**config.mk**
```make
export PLATFORM = ihp-sg13g2
export DESIGN_NAME = reciprocal_divider
export DESIGN_NICKNAME = d
export VERILOG_FILES = /design/src/rtl/reciprocal_divider.sv
export SDC_FILE = /design/constraint.sdc
export NUM_CORES = 1
export LEC_CHECK = 0
export ABC_AREA = 1
export BUFFER_PORTS_ARGS = -buffer_cell sg13g2_buf_2
export CAP_MARGIN = 30
export CELL_PAD_IN_SITES_DETAIL_PLACEMENT = 1
export CELL_PAD_IN_SITES_GLOBAL_PLACEMENT = 1
export CORE_UTILIZATION = 48
export DETAILED_ROUTE_END_ITERATION = 10
export PLACE_DENSITY = 0.86
export SETUP_SLACK_MARGIN = 0.1
export SYNTH_ARGS = -nofsm -noshare
export SYNTH_HDL_FRONTEND = slang
export SYNTH_SLANG_ARGS = --single-unit
```
**constraint.sdc**
```tcl
create_clock -name clock -period 2.9 [get_ports clock]
set_input_delay 0.58 -clock clock [delete_from_list [all_inputs] [get_ports clock]]
set_output_delay 0.58 -clock clock [all_outputs]
set_load 0.1 [all_outputs]
```
**src/rtl/reciprocal_divider.sv**
```systemverilog
// reciprocal_divider
//   Restoring shift-subtract divider with a 4-phase req/ack handshake.
//   mode=0 : x_inv = floor(2^(2N-1) / x), rem = 2^(2N-1) mod x
//   mode=1 : x_inv = floor((a << N) / x), rem = (a << N) mod x
//   BPC quotient bits are resolved per CALC cycle; a result appears
//   2N/BPC edges after the capture edge. x=0 completes at once with err=1.
//
// Ports
//   clock  : clock, rising edge
//   rst    : asynchronous active-high reset
//   req    : operation request (4-phase handshake)
//   mode   : 0 = reciprocal, 1 = division
//   a      : dividend (mode=1 only)
//   x      : unsigned divisor
//   x_inv  : quotient (2N bits)
//   rem    : remainder (N bits)
//   ack    : result valid / handshake acknowledge
//   busy   : high while computing
//   err    : divide-by-zero flag, valid while ack=1
module reciprocal_divider #(
  parameter int N   = 8,
  parameter int BPC = 1
) (
  input  logic           clock,
  input  logic           rst,
  input  logic           req,
  input  logic           mode,
  input  logic [N-1:0]   a,
  input  logic [N-1:0]   x,
  output logic [2*N-1:0] x_inv,
  output logic [N-1:0]   rem,
  output logic           ack,
  output logic           busy,
  output logic           err
);

  localparam int          STEPS = (2 * N) / BPC;
  localparam int          CW    = $clog2(STEPS + 1);
  localparam logic [CW-1:0] LAST = CW'(STEPS - 1);
  localparam int unsigned BPC_U = BPC;

  typedef enum logic [1:0] {
    IDLE,
    CALC,
    DONE
  } state_t;

  state_t          r_state;
  logic [CW-1:0]   r_cnt;
  logic [N-1:0]    r_x;
  // Numerator bits leave at the top while quotient bits enter at the bottom;
  // after 2N steps the register holds the quotient only.
  logic [2*N-1:0]  r_nq;
  // Partial remainder already shifted left with the next numerator bit
  // appended, i.e. the value about to be compared against the divisor.
  logic [N:0]      r_cand;

  logic [2*N-1:0]  w_num;
  logic [2*N-1:0]  w_nq;
  logic [N:0]      w_cand;
  logic [N-1:0]    w_rem;
  logic            w_qbit;

  assign w_num = mode ? {a, {N{1'b0}}} : {1'b1, {(2*N-1){1'b0}}};

  // BPC restoring steps chained combinationally.
  always_comb begin
    w_nq   = r_nq;
    w_cand = r_cand;
    w_rem  = '0;
    w_qbit = 1'b0;
    for (int unsigned i = 0; i < BPC_U; i++) begin
      if (w_cand >= {1'b0, r_x}) begin
        w_rem  = N'(w_cand - {1'b0, r_x});
        w_qbit = 1'b1;
      end else begin
        w_rem  = w_cand[N-1:0];
        w_qbit = 1'b0;
      end
      w_cand = {w_rem, w_nq[2*N-1]};
      w_nq   = {w_nq[2*N-2:0], w_qbit};
    end
  end

  always_ff @(posedge clock or posedge rst) begin
    if (rst) begin
      r_state <= IDLE;
      r_cnt   <= '0;
      r_x     <= '0;
      r_nq    <= '0;
      r_cand  <= '0;
      x_inv   <= '0;
      rem     <= '0;
      ack     <= 1'b0;
      busy    <= 1'b0;
      err     <= 1'b0;
    end else begin
      unique case (r_state)
        IDLE: begin
          if (req) begin
            r_x    <= x;
            r_cnt  <= '0;
            r_nq   <= {w_num[2*N-2:0], 1'b0};
            r_cand <= {{N{1'b0}}, w_num[2*N-1]};
            if (x == '0) begin
              r_state <= DONE;
              ack     <= 1'b1;
              err     <= 1'b1;
              x_inv   <= '1;
              rem     <= '0;
            end else begin
              r_state <= CALC;
              busy    <= 1'b1;
            end
          end
        end
        CALC: begin
          if (!req) begin
            // Abort: previous results stay on the outputs.
            r_state <= IDLE;
            busy    <= 1'b0;
          end else begin
            r_nq   <= w_nq;
            r_cand <= w_cand;
            r_cnt  <= r_cnt + CW'(1);
            if (r_cnt == LAST) begin
              r_state <= DONE;
              busy    <= 1'b0;
              ack     <= 1'b1;
              err     <= 1'b0;
              x_inv   <= w_nq;
              rem     <= w_rem;
            end
          end
        end
        DONE: begin
          if (!req) begin
            r_state <= IDLE;
            ack     <= 1'b0;
          end
        end
        default: begin
          r_state <= IDLE;
          ack     <= 1'b0;
          busy    <= 1'b0;
        end
      endcase
    end
  end

endmodule

```
---- Word level (Yosys, flattened, before mapping) ----
Index checks and enable logic that the tools add are counted.
cells by class
  magnitude comparators ................... 1
  mux-type cells .......................... 41
  add/subtract/negate cells ............... 2
  reduce and logical (&&, ||, !) cells .... 9
  eq/ne operators ......................... 10
  bitwise logic cells ..................... 1
operators by type and width
  cell                                            number
  2-to-1 mux 16 bit                               7
  case mux 16 bit (2 select lines)                2
  2-to-1 mux 8 bit                                5
  2-to-1 mux 9 bit                                2
  case mux 9 bit (2 select lines)                 1
  case mux 8 bit (2 select lines)                 1
  inequality test 2 bit (second input constant)   6
  2-to-1 mux 1 bit                                11
  2-to-1 mux 2 bit                                5
  2-to-1 mux 5 bit                                2
  case mux 5 bit (2 select lines)                 1
  AND reduction 5 bit                             2
  >= comparator 9 x 8 -> 1 bit                    1
  logical NOT 8 bit                               1
  subtractor 8 bit                                1
  case mux 1 bit (3 select lines)                 2
  case mux 2 bit (3 select lines)                 1
  AND reduction 3 bit                             2
  adder 5 x 1 -> 5 bit (second input constant)    1
  == test 5 x 4 -> 1 bit (second input constant)  1
  AND reduction 4 bit                             1
  inequality test 3 bit (second input constant)   1
  == test 2 x 1 -> 1 bit (second input constant)  1
  == test 2 bit (second input constant)           1
  other kinds (5)                                 5
storage, ports and cells
  register bits ........................... 67
  output and inout port bits .............. 27
  logic and storage cells ................. 74

---- Logic depth before layout (Yosys ltp) ----
Gate-level depths: netlist of run 1.
  depth in word-level cells ............... 5
  mapped depth ............................ 18

---- Least setup slack after synthesis of run 1 ----
No wires, ideal clock.
  path kind ............................... in2reg
  start ................................... in x[4]
  end ..................................... reg rem[0]
  path slack .............................. 1265 ps
  stages .................................. 10
  arrival time ............................ 1515 ps
  buffers on the path ..................... 1
  cells stage by stage .................... nor4_1 -> and3_1 -> nor2b_1 -> nor2b_1 -> inv_1 -> nor3_2 -> inv_1 -> buf_1 -> nand2_1 -> nand2_1
between the ends
  word-level cells in the longest chain between the ends .. 3
ends and longest elaborated chain
  item                                    RTL line  text
  start, declared                         29        input logic [N-1:0] x,
  logical NOT 8 bit                       105       if (x == '0) begin
  inequality test 2 bit (no source line)  --
  AND reduction 5 bit (no source line)    --
  end signal, assigned                    132       rem <= w_rem;
  end, declared                           31        output logic [N-1:0] rem,
Every way passes these cells.
A chain may end at the register's enable or synchronous reset.

---- Worst setup path in the final report of run 1 ----
  start ................................... reg r_x[0]
  end ..................................... reg rem[2]
between the ends
  word-level cells in the longest chain between the ends .. 5
  elaborated cells between the ends (all ways) .. 6
  classes of those cells .................. add/sub (1); order compare (1); mux (4)
ends and longest elaborated chain
  item                                                                     RTL line  text
  start, declared                                                          50        logic [N-1:0] r_x;
  start signal, assigned                                                   89        r_x <= '0;
  start signal, assigned                                                   101       r_x <= x;
  subtractor 8 bit / >= comparator 9 x 8 -> 1 bit (equally long branches)  74, 73
  2-to-1 mux 8 bit (*)                                                     73        if (w_cand >= {1'b0, r_x}) begin
  2-to-1 mux 8 bit (*)                                                     126       if (r_cnt == LAST) begin
  2-to-1 mux 8 bit (*)                                                     118       if (!req) begin
  case mux 8 bit (2 select lines) (*)                                      98        unique case (r_state)
Every way passes the cells marked *; elsewhere a longest branch is shown, timed or not. The select of a mux whose other input is x is not followed.

==> results.txt, run 1 <==
post-synthesis area per instance -> 15.8 µm²
Net Sw Power -> 1.22 mW
worst hold path type -> flip-flop to flip-flop
Post-Syn Area -> 5710 µm²
share of layout cells above drive strength 1 -> 0.167
Hold Violations, Final -> 0
first-pass GRT wire length -> 18.1 mm
port bufs -> 46
Mapped Cells -> 362
GRT Overall Usage -> 0.0769
Routed WL -> 11.3 mm
largest family of logic cells by synthesized area -> simple AND/OR/NAND/NOR gates
final setup TNS -> 0 ns
Crit path required time -> 3.12 ns
failing checks -> max-fanout violations
Initial Util -> 0.498
compound-gate portion of the synthesized area -> 0.121
Routed Antenna Nets -> 0
DRC Markers -> 0
Remaining Overflow, GRT -> 0
Max VDD drop -> 7.54 mV
Final HPWL DP -> 8.70 mm
well tap count -> 0
Worst-path clk slew -> 0.03 ns
largest net degree at the start of global routing -> 17
Cell Area, Placed -> 6250 µm²
Logic pwr share -> 0.328
Data arrival, critical path -> 1.92 ns
Simple-Gate Fraction of Synth Area -> 0.200
Die Wd -> 144 µm
Clock power frac -> 0.193
wire per inst -> 24.8 µm
Core Footprint -> 11,500 µm²
ANT cells -> 0
largest area contributor in the netlist -> dfrbpq_1
share of the synthesized area in the top cell type -> 0.575
# resized after CTS -> 0
clock period minus worst slack -> 1.70 ns
Hold-fix buffers, CTS -> 0
vias in the first global route -> 2,759
DR iter-0 viols -> 115
total number of vias -> 2,620
outcome -> finished with violations
# fillers -> 779
Seq/Total Area, Yosys -> 0.575
Num CTS Buffers -> 17
MaxCap Viol Count -> 0
unique cell type count in the Yosys netlist -> 24
P&R area growth vs syn -> 17.6%
num rows -> 28
final net count -> 464
multi-input logic area -> 2060 µm²
Leak Pwr -> 287 nW
I/O pins -> 47
pwr dens -> 538 nW/µm²
setup violators final -> 0
Setup Fix Bufs, Post-CTS -> 0
Fmax -> 588 MHz
routability cong. -> 0.491
clk buf depth -> 2
sequential cell area -> 3280 µm²
initial antenna violation count -> 0
worst-margin pin slew -> 0.314 ns
largest cells by area after synthesis -> dfrbpq_1 57%, nand2_1 12%, o21ai_1 6.7%
worst-path fanout max -> 8
clk root buf -> buf_4
TritonRoute pass-1 iters -> 4
net count after synthesis -> 382
CTS tree -> done
die area -> 20,800 µm²
clock skew -> 0.00548 ns
CTS H-tree lvls -> 4
Final Slew Violations -> 0
sequential power share -> 0.479
YS warnings -> 1
Avg Vias per Cell -> 5.76
post-route cell area -> 6720 µm²
post-synthesis mux area share -> 0.00953
RSZ-0062 raised after global routing -> no
flop and latch count out of synthesis -> 67
Skew-Pair Late Insertion Delay -> 0.34 ns
xor and xnor area share after synthesis -> 0.0305
Final Cycle Share -> 0.587
Slew HR -> 0.875
die span in y -> 144 µm
Startpoint Class -> flip-flop
pins over their fanout limit -> 1
Internal Power -> 2.39 mW
Crit. End Element -> flip-flop
Setup CP Type -> flip-flop to flip-flop
CTS sink cnt -> 67
Net Sw Frac -> 0.339
[layer usage]
layer	track usage	wire (µm)	up-vias
Metal5	0	0	-
Metal4	0.000876	143	0
Metal1	-	-	1382
Metal2	0.204	6360	1206
Metal3	0.114	4770	32
[area by class of cell]
cell class	instances	area share
clock buffers	17	0.0583
clock inverters	13	0.0105
inverters	54	0.0440
multi-input cells	231	0.307
flip-flops and latches	67	0.489
repair buffers	73	0.0913
[Yosys cell counts (all sizes together)]
cell    count
inv        54
xor2        2
nor2       19
dfrbpq     67
a21o        3
and2        2
nand3       4
nor3        6
mux2        3
nand2b      3
nand2     102
a22oi      15
buf        10
a21oi      12
nor2b       4
xnor2      10
o21ai      42
nor4        1
and3        1
nand4       2
[kinds of logic after synthesis]
logic type,Yosys count
AOI/OAI and AO/OA,72
xor gates and xnor gates,12
buffers and inverters,64
DFF,67
muxes,3
and+or+nand+nor,144
[state kept, by name (all words and copies together), names as in the netlist]
register / cells
r_nq: 16
x_inv: 16
r_cand: 9
r_x: 8
rem: 8
r_cnt: 5
r_state: 2
ack: 1
busy: 1
err: 1
[worst max-delay path: stages (launching register included)]
cell      delay (ns)
dfrbpq_1        0.20
inv_1           0.07
nor2_2          0.08
o21ai_1         0.11
nand2_1         0.06
nand2_2         0.06
nand2_2         0.04
nand2_2         0.06
nand2_2         0.04
nand2_2         0.06
nand2_2         0.04
nand3_1         0.10
nand3_1         0.08
nand2_2         0.11
nor2_2          0.18
nand2_1         0.08
o21ai_1         0.08
nand2_1         0.09
nand2_1         0.04
[final timing paths]
kind                                            start               endpoint  slack, ns  cells after the start
worst max-delay path               r_x[0]$_DFFE_PP0P_     rem[2]$_DFFE_PP0P_       1.20                     18
worst min-delay path            x_inv[15]$_DFFE_PP0P_  x_inv[15]$_DFFE_PP0P_       0.29                      2
worst max register to register     r_x[0]$_DFFE_PP0P_     rem[2]$_DFFE_PP0P_       1.20                     18
worst min register to register  x_inv[15]$_DFFE_PP0P_  x_inv[15]$_DFFE_PP0P_       0.29                      2
max in group asynchronous                         rst    r_nq[9]$_DFFE_PP0P_       1.66                      5
min in group asynchronous                         rst  r_cand[1]$_DFFE_PP0P_       0.57                      2
[stage by stage]
| step | hold WS, ns | instances | setup WS, ns | power, mW | utilization |
|---|---|---|---|---|---|
| 2_1_floorplan | 0.268 | 362 | 0.941 | 2.62 | - |
| 3_3_place_gp | 0.271 | 425 | 0.959 | 2.86 | 0.545 |
| 3_5_place_dp | 0.282 | 425 | 0.905 | 2.92 | 0.545 |
| 4_1_cts | 0.292 | 455 | 1.19 | 3.63 | 0.585 |
| 5_1_grt | 0.306 | 455 | 1.01 | 3.81 | 0.585 |
| 6_report | 0.290 | 455 | 1.20 | 3.61 | 0.585 |
[power by group through the flow]
stage          registers, mW  logic [mW]  clock network (mW)
6_report                1.73        1.19               0.698
5_1_grt                 1.76        1.30               0.756
4_1_cts                 1.73        1.19               0.710
3_5_place_dp            1.74        1.18                   0
3_3_place_gp            1.73        1.13                   0
2_1_floorplan           1.96       0.655                   0
[cell usage in the layout (no fill, tap or decap)]
cell type	netlist	final
buf_1	10	27
xor2_1	2	2
nor2b_1	4	4
dfrbpq_1	67	67
and2_1	2	2
buf_4	0	1
nor3_1	5	5
a21oi_1	12	12
nor4_1	1	1
inv_1	53	66
mux2_1	3	3
buf_8	0	16
nor2_2	3	3
nor2_1	16	16
nand2b_1	3	3
nand2_1	94	94
nor3_2	1	1
xnor2_1	10	10
inv_2	1	1
o21ai_1	42	42
nand3_1	4	4
a21o_1	3	3
nand4_1	2	2
buf_2	0	46
and3_1	1	1
a22oi_1	15	15
nand2_2	8	8
No activity file was read; power rests on OpenSTA's default activity.
==> run 2: changes to the inputs <==
ABC_AREA = 0   (was 1)
CORE_UTILIZATION = 46   (was 48)
PLACE_DENSITY = 0.82   (was 0.86)
clock period = 1.8 ns   (was 2.9 ns; I/O delays follow)
==> run 2 against run 1 <==
Net effect:
- the run still ends with max-fanout violations unresolved
- highest routed layer unchanged
- sequential power up 21%
- maximum frequency increased by 7.4%
- core utilization decreased by 2.8 points
- first-iteration DRC count is 78% higher
- combinational power shrank 71%
- count of clock-buffer cells in the layout stayed put
- flip-flop and latch count stayed put
- sequential share of layout area fell by 4.1 points
- via count grew 24%
==> results.txt, run 2 <==
outcome -> finished with violations
failing checks -> max-fanout violations
Hold Violations, Final -> 0
Worst-path clk slew -> 0.03 ns
num rows -> 30
Initial Util -> 0.476
Leak Pwr -> 353 nW
setup violators final -> 0
Logic pwr share -> 0.096
commonest non-fill, non-tap cell in the layout -> dfrbpq_1
YS warnings -> 1
flop and latch count out of synthesis -> 67
Setup Fix Bufs, Post-CTS -> 0
Net Sw Power -> 0.717 mW
CTS sink cnt -> 67
multi-input logic area -> 2610 µm²
port bufs -> 46
family with the most delay on the worst path -> compound AO/OA/AOI/OAI gates
hold slack -> 0.193 ns
sequential cell area -> 3280 µm²
Startpoint Class -> flip-flop
P&R area growth vs syn -> 17.0%
Crit path required time -> 2.01 ns
worst r2r path cells -> 8
Die Wd -> 152 µm
Remaining Overflow, GRT -> 0
most frequent cells in the layout -> 67 x dfrbpq_1, 58 x inv_1, 48 x buf_2
worst path cell trace -> nand2b_1 > a221oi_1 > nor4_1 > o21ai_1 > buf_1 > nand4_1 > xnor2_1 > o21ai_1
GRT Overall Usage -> 0.0891
Max VDD drop -> 6.06 mV
# fillers -> 897
pins over their fanout limit -> 1
clock skew -> 0.0101 ns
largest net degree at the start of global routing -> 17
initial antenna violation count -> 0
share of layout cells above drive strength 1 -> 0.150
Hold Crit Depth -> 3
die span in y -> 152 µm
Final HPWL DP -> 10.7 mm
worst hold path type -> primary input to flip-flop
largest registers -> r_nq x16, x_inv x16, r_cand x9
net count after synthesis -> 415
Net Sw Frac -> 0.200
Routed Antenna Nets -> 0
reg2reg start -> r_cand[2]$_DFFE_PP0P_
die area -> 23,000 µm²
unique cell type count in the Yosys netlist -> 29
Slowest cell on crit path -> dfrbpq_1
Slowest Stage Delay on Critical Path -> 0.26 ns
clock period minus worst slack -> 1.58 ns
clk root buf -> buf_4
post-synthesis area per instance -> 15.9 µm²
worst-margin pin slew -> 0.327 ns
wire per inst -> 29.5 µm
TritonRoute pass-1 iters -> 4
routability cong. -> 0.501
hold_sp -> x[2]
first-pass GRT wire length -> 23.3 mm
clk buf depth -> 2
final setup TNS -> 0 ns
Post-Syn Area -> 6270 µm²
Seq/Total Area, Yosys -> 0.524
DRC Markers -> 0
Num CTS Buffers -> 17
MaxCap Viol Count -> 0
most common library cells after synthesis -> 67 x dfrbpq_1, 46 x inv_1, 41 x o21ai_1, 35 x nand2_1, 28 x nand3_1
vias in the first global route -> 3,391
Crit. End Element -> flip-flop
CP startpoint -> r_cand[2]$_DFFE_PP0P_
most frequent cell after synthesis -> dfrbpq_1
CP Depth -> 8
pwr dens -> 488 nW/µm²
Final Cycle Share -> 0.880
ys flop type -> dfrbpq_1
total number of vias -> 3,247
crit-path most repeated cell -> o21ai_1
Buf/Inv on CP -> 1
RSZ-0062 raised after global routing -> no
Fmax -> 632 MHz
Setup CP Type -> flip-flop to flip-flop
Clock power frac -> 0.319
worst-path fanout max -> 8
sequential power share -> 0.585
CTS H-tree lvls -> 4
largest cells by area after synthesis -> dfrbpq_1 52%, o21ai_1 5.9%, nand2_1 4.1%
DR iter-0 viols -> 205
Data arrival, critical path -> 1.79 ns
CTS tree -> done
Internal Power -> 2.86 mW
final net count -> 502
Slew HR -> 0.869
Skew-Pair Late Insertion Delay -> 0.34 ns
ANT cells -> 0
Avg Vias per Cell -> 6.59
largest area contributor in the netlist -> dfrbpq_1
Core Footprint -> 13,200 µm²
well tap count -> 0
Mapped Cells -> 395
Routed WL -> 14.5 mm
I/O pins -> 47
share of the synthesized area in the top cell type -> 0.524
Final Slew Violations -> 0
run 2: cell types whose count changed after synthesis, sizes merged, moves of 8 or more:
cell,previous run,this run
a21oi,12,21
a221oi,0,9
buf,10,18
inv,54,46
nand2,102,35
nand2b,3,11
nand3,4,28
run 2: routing by layer:
| layer | wire length [µm] | vias to the layer above | global-route usage |
|---|---|---|---|
| Metal5 | 0 | - | 0 |
| Metal4 | 548 | 0 | 0.00473 |
| Metal3 | 5810 | 98 | 0.121 |
| Metal2 | 8180 | 1536 | 0.247 |
| Metal1 | - | 1613 | - |
run 2: layout make-up:
class | instances | area share
clock buffer | 17 | 0.0534
clock inverter | 13 | 0.00965
inverter | 46 | 0.0344
multi-input combinational | 264 | 0.356
sequential | 67 | 0.448
timing repair buffer | 86 | 0.0990
run 2: worst register-to-register path, stage delays in order, from the launching register on:
cell	delay (ns)
dfrbpq_1	0.26
nand2b_1	0.11
a221oi_1	0.24
nor4_1	0.11
o21ai_1	0.13
buf_1	0.18
nand4_1	0.16
xnor2_1	0.17
o21ai_1	0.11
run 2: timing repair:
item,CTS,global route
setup endpoints to repair,0,1
endpoints found under the hold margin,0,0
hold buffers,0,0
gates resized for setup,0,1
run 2: power groups by stage:
stage	combinational [mW]	sequential (mW)	clock, mW
finish	0.343	2.09	1.14
CTS	0.341	2.09	1.15
floorplan	0.226	2.11	0
global placement	0.321	2.11	0
global route	0.380	2.10	1.22
detailed placement	0.334	2.11	0
run 2: worst paths after layout:
path | to | slack, ns
hold / removal | r_x[2]$_DFFE_PP0P_ | 0.19
min in group asynchronous | r_nq[3]$_DFFE_PP0P_ | 0.24
setup / recovery | rem[3]$_DFFE_PP0P_ | 0.22
max in group asynchronous | r_state[0]$_DFFE_PP0P_ | 0.99
setup reg to reg | rem[3]$_DFFE_PP0P_ | 0.22
hold reg to reg | rem[1]$_DFFE_PP0P_ | 0.29
run 2: stage by stage:
stage	util	power (mW)	setup slack, ns	cell area (µm²)	std cells
final	0.557	3.58	0.217	7330	493
after global routing	0.557	3.71	0.110	7330	493
after CTS	0.556	3.59	0.213	7330	493
after detailed placement	0.521	2.45	0.0866	6870	463
after global placement	0.521	2.43	0.160	6870	463
after floorplan	-	2.33	0.423	6270	395
run 2: cells by family after synthesis:
kind of cell / Yosys count / synth area share
flip-flops: 67 / 0.524
AO/OA/AOI/OAI: 102 / 0.167
buffers and inverters: 64 / 0.0608
XOR/XNOR: 8 / 0.0185
multiplexers: 9 / 0.0260
AND/OR/NAND/NOR: 145 / 0.204
==> run 3: changes to the inputs <==
ABC_AREA = default   (was 0)
clock period = 1.46 ns   (was 1.8 ns; I/O delays follow)
==> run 3 against run 2 <==
Net effect:
- the run still ends with max-fanout violations unresolved
- maximum frequency up 9.8%
- final cell count increased by 8.7%
- sequential share of layout area is 2.2 points lower
- register-to-register slack lost 0.20 ns
- worst hold slack got worse by 0.048 ns
- routed wire length fell by 1.2%
==> results.txt, run 3 (synthesis gave the netlist of run 2 again) <==
Routed WL -> 14.4 mm
Setup CP Type -> flip-flop to flip-flop
R2R Path End -> r_cand[3]$_DFFE_PP0P_
worst-path fanout max -> 4
hold path endpoint -> r_x[2]$_DFFE_PP0P_
Fmax -> 693 MHz
clk buf depth -> 2
worst r2r path cells -> 9
setup slack after layout -> 0.0173 ns
num rows -> 30
pins over their fanout limit -> 1
pre-CTS setup slack -> -0.0887 ns
Final HPWL DP -> 11.0 mm
Data arrival, critical path -> 1.63 ns
pwr dens -> 575 nW/µm²
Die Wd -> 152 µm
hold_sp -> x[2]
Slew HR -> 0.890
worst-margin pin slew -> 0.276 ns
routed length on Metal2 -> 7.92 mm
most frequent cells in the layout -> 65 x buf_1, 64 x dfrbpq_1, 63 x buf_2
Num CTS Buffers -> 17
commonest non-fill, non-tap cell in the layout -> buf_1
initial antenna violation count -> 0
clock skew -> 0.00542 ns
total number of vias -> 3,337
Crit. End Element -> flip-flop
P&R area growth vs syn -> 23.2%
vias in the first global route -> 3,514
Buf/Inv on CP -> 2
R2R Setup Slk -> 0.02 ns
well tap count -> 0
die area -> 23,000 µm²
Startpoint Class -> flip-flop
I/O pins -> 47
DR iter-0 viols -> 178
largest registers -> r_nq x16, x_inv x16, r_cand x9
# fillers -> 927
post-route cell area -> 7720 µm²
largest net degree at the start of global routing -> 17
Final Slew Violations -> 0
outcome -> finished with violations
Routed Antenna Nets -> 0
Final Util -> 0.586
failing checks -> max-fanout violations
DRC Markers -> 0
CTS sink cnt -> 67
GRT Overall Usage -> 0.0874
reg2reg start -> r_x[2]$_DFFE_PP0P_
Max VDD drop -> 5.30 mV
clock period minus worst slack -> 1.44 ns
first-pass GRT wire length -> 23.1 mm
Initial Util -> 0.476
family with the most delay on the worst path -> compound AO/OA/AOI/OAI gates
Slowest Stage Delay on Critical Path -> 0.18 ns
RSZ-0062 raised after global routing -> yes
share of layout cells above drive strength 1 -> 0.187
worst hold path type -> primary input to flip-flop
Core Footprint -> 13,200 µm²
Hold Violations, Final -> 0
Worst-path clk slew -> 0.03 ns
clk root buf -> buf_4
total power -> 4.44 mW
Hold Crit Depth -> 3
Metal3 wire length -> 5.92 mm
Remaining Overflow, GRT -> 0
wire per inst -> 26.8 µm
Avg Vias per Cell -> 6.23
Slowest cell on crit path -> dfrbpq_1
MaxCap Viol Count -> 0
Metal4 wire len -> 521 µm
worst path cell trace -> nand2b_1 > a221oi_1 > buf_2 > nor4_1 > o21ai_1 > buf_2 > nand3_1 > xnor2_1 > o21ai_1
ANT cells -> 0
Final Cycle Share -> 0.988
TritonRoute pass-1 iters -> 4
CTS tree -> done
routability cong. -> 0.499
die span in y -> 152 µm
Leak Pwr -> 321 nW
Hold-fix buffers, CTS -> 0
final net count -> 545
final setup TNS -> 0 ns
Cell Area, Placed -> 7100 µm²
setup violators final -> 0
Skew-Pair Late Insertion Delay -> 0.33 ns
CTS H-tree lvls -> 4
port bufs -> 46
Crit path required time -> 1.65 ns
==> run 3: worst reg2reg max path, stage delays in order (launching register included) <==
cell and delay, ns:
dfrbpq_1 0.18, nand2b_1 0.10, a221oi_1 0.15, buf_2 0.13, nor4_1 0.05, o21ai_1 0.16, buf_2 0.15, nand3_1 0.11
xnor2_1 0.17, o21ai_1 0.11
==> run 3: final cells by class <==
class	count	area (µm²)	share of cell area
Sequential cell	67	3290	0.426
Multi-Input combinational cell	264	2650	0.343
Timing Repair Buffer	129	1070	0.138
Clock buffer	17	392	0.0507
Inverter	46	256	0.0331
Clock inverter	13	70.8	0.00916
==> run 3: report_power, final <==
part	internal, mW	switching, mW
Clock	0.850	0.518
Sequential	2.52	0.0506
Combinational	0.206	0.295
==> run 3: repair_timing <==
item,in CTS,in global routing
endpoints found under the setup margin,26,33
resized for setup,8,11
setup buffers,8,3
pin swaps,12,5
==> run 3: stage by stage <==
| stage | hold slack (ns) | instances |
|---|---|---|
| floorplan | 0.267 | 395 |
| global placement | 0.277 | 495 |
| detailed placement | 0.278 | 495 |
| CTS | 0.125 | 533 |
| global route | 0.125 | 536 |
| finish | 0.145 | 536 |
==> run 3: how the worst max path moves through the flow <==
stage / startpoint / to / slack [ns] / cells after the start
3_5_place_dp: x[4] / x_inv[2]$_DFFE_PP0P_ / -0.09 / 8
4_1_cts: r_x[2]$_DFFE_PP0P_ / r_cand[3]$_DFFE_PP0P_ / 0.05 / 8
5_1_grt: r_x[2]$_DFFE_PP0P_ / rem[3]$_DFFE_PP0P_ / -0.09 / 9
2_1_floorplan: r_x[0]$_DFFE_PP0P_ / r_cand[6]$_DFFE_PP0P_ / 0.11 / 8
6_report: r_x[2]$_DFFE_PP0P_ / r_cand[3]$_DFFE_PP0P_ / 0.02 / 9
3_3_place_gp: x[0] / x_inv[15]$_DFFE_PP0P_ / -0.03 / 8
==> run 3: routing by layer <==
metal,up-vias,GRT usage,part of all wire
Metal4,0,0.000986,0.036
Metal3,89,0.127,0.41
Metal1,1704,-,-
Metal5,-,0,0
Metal2,1544,0.236,0.55
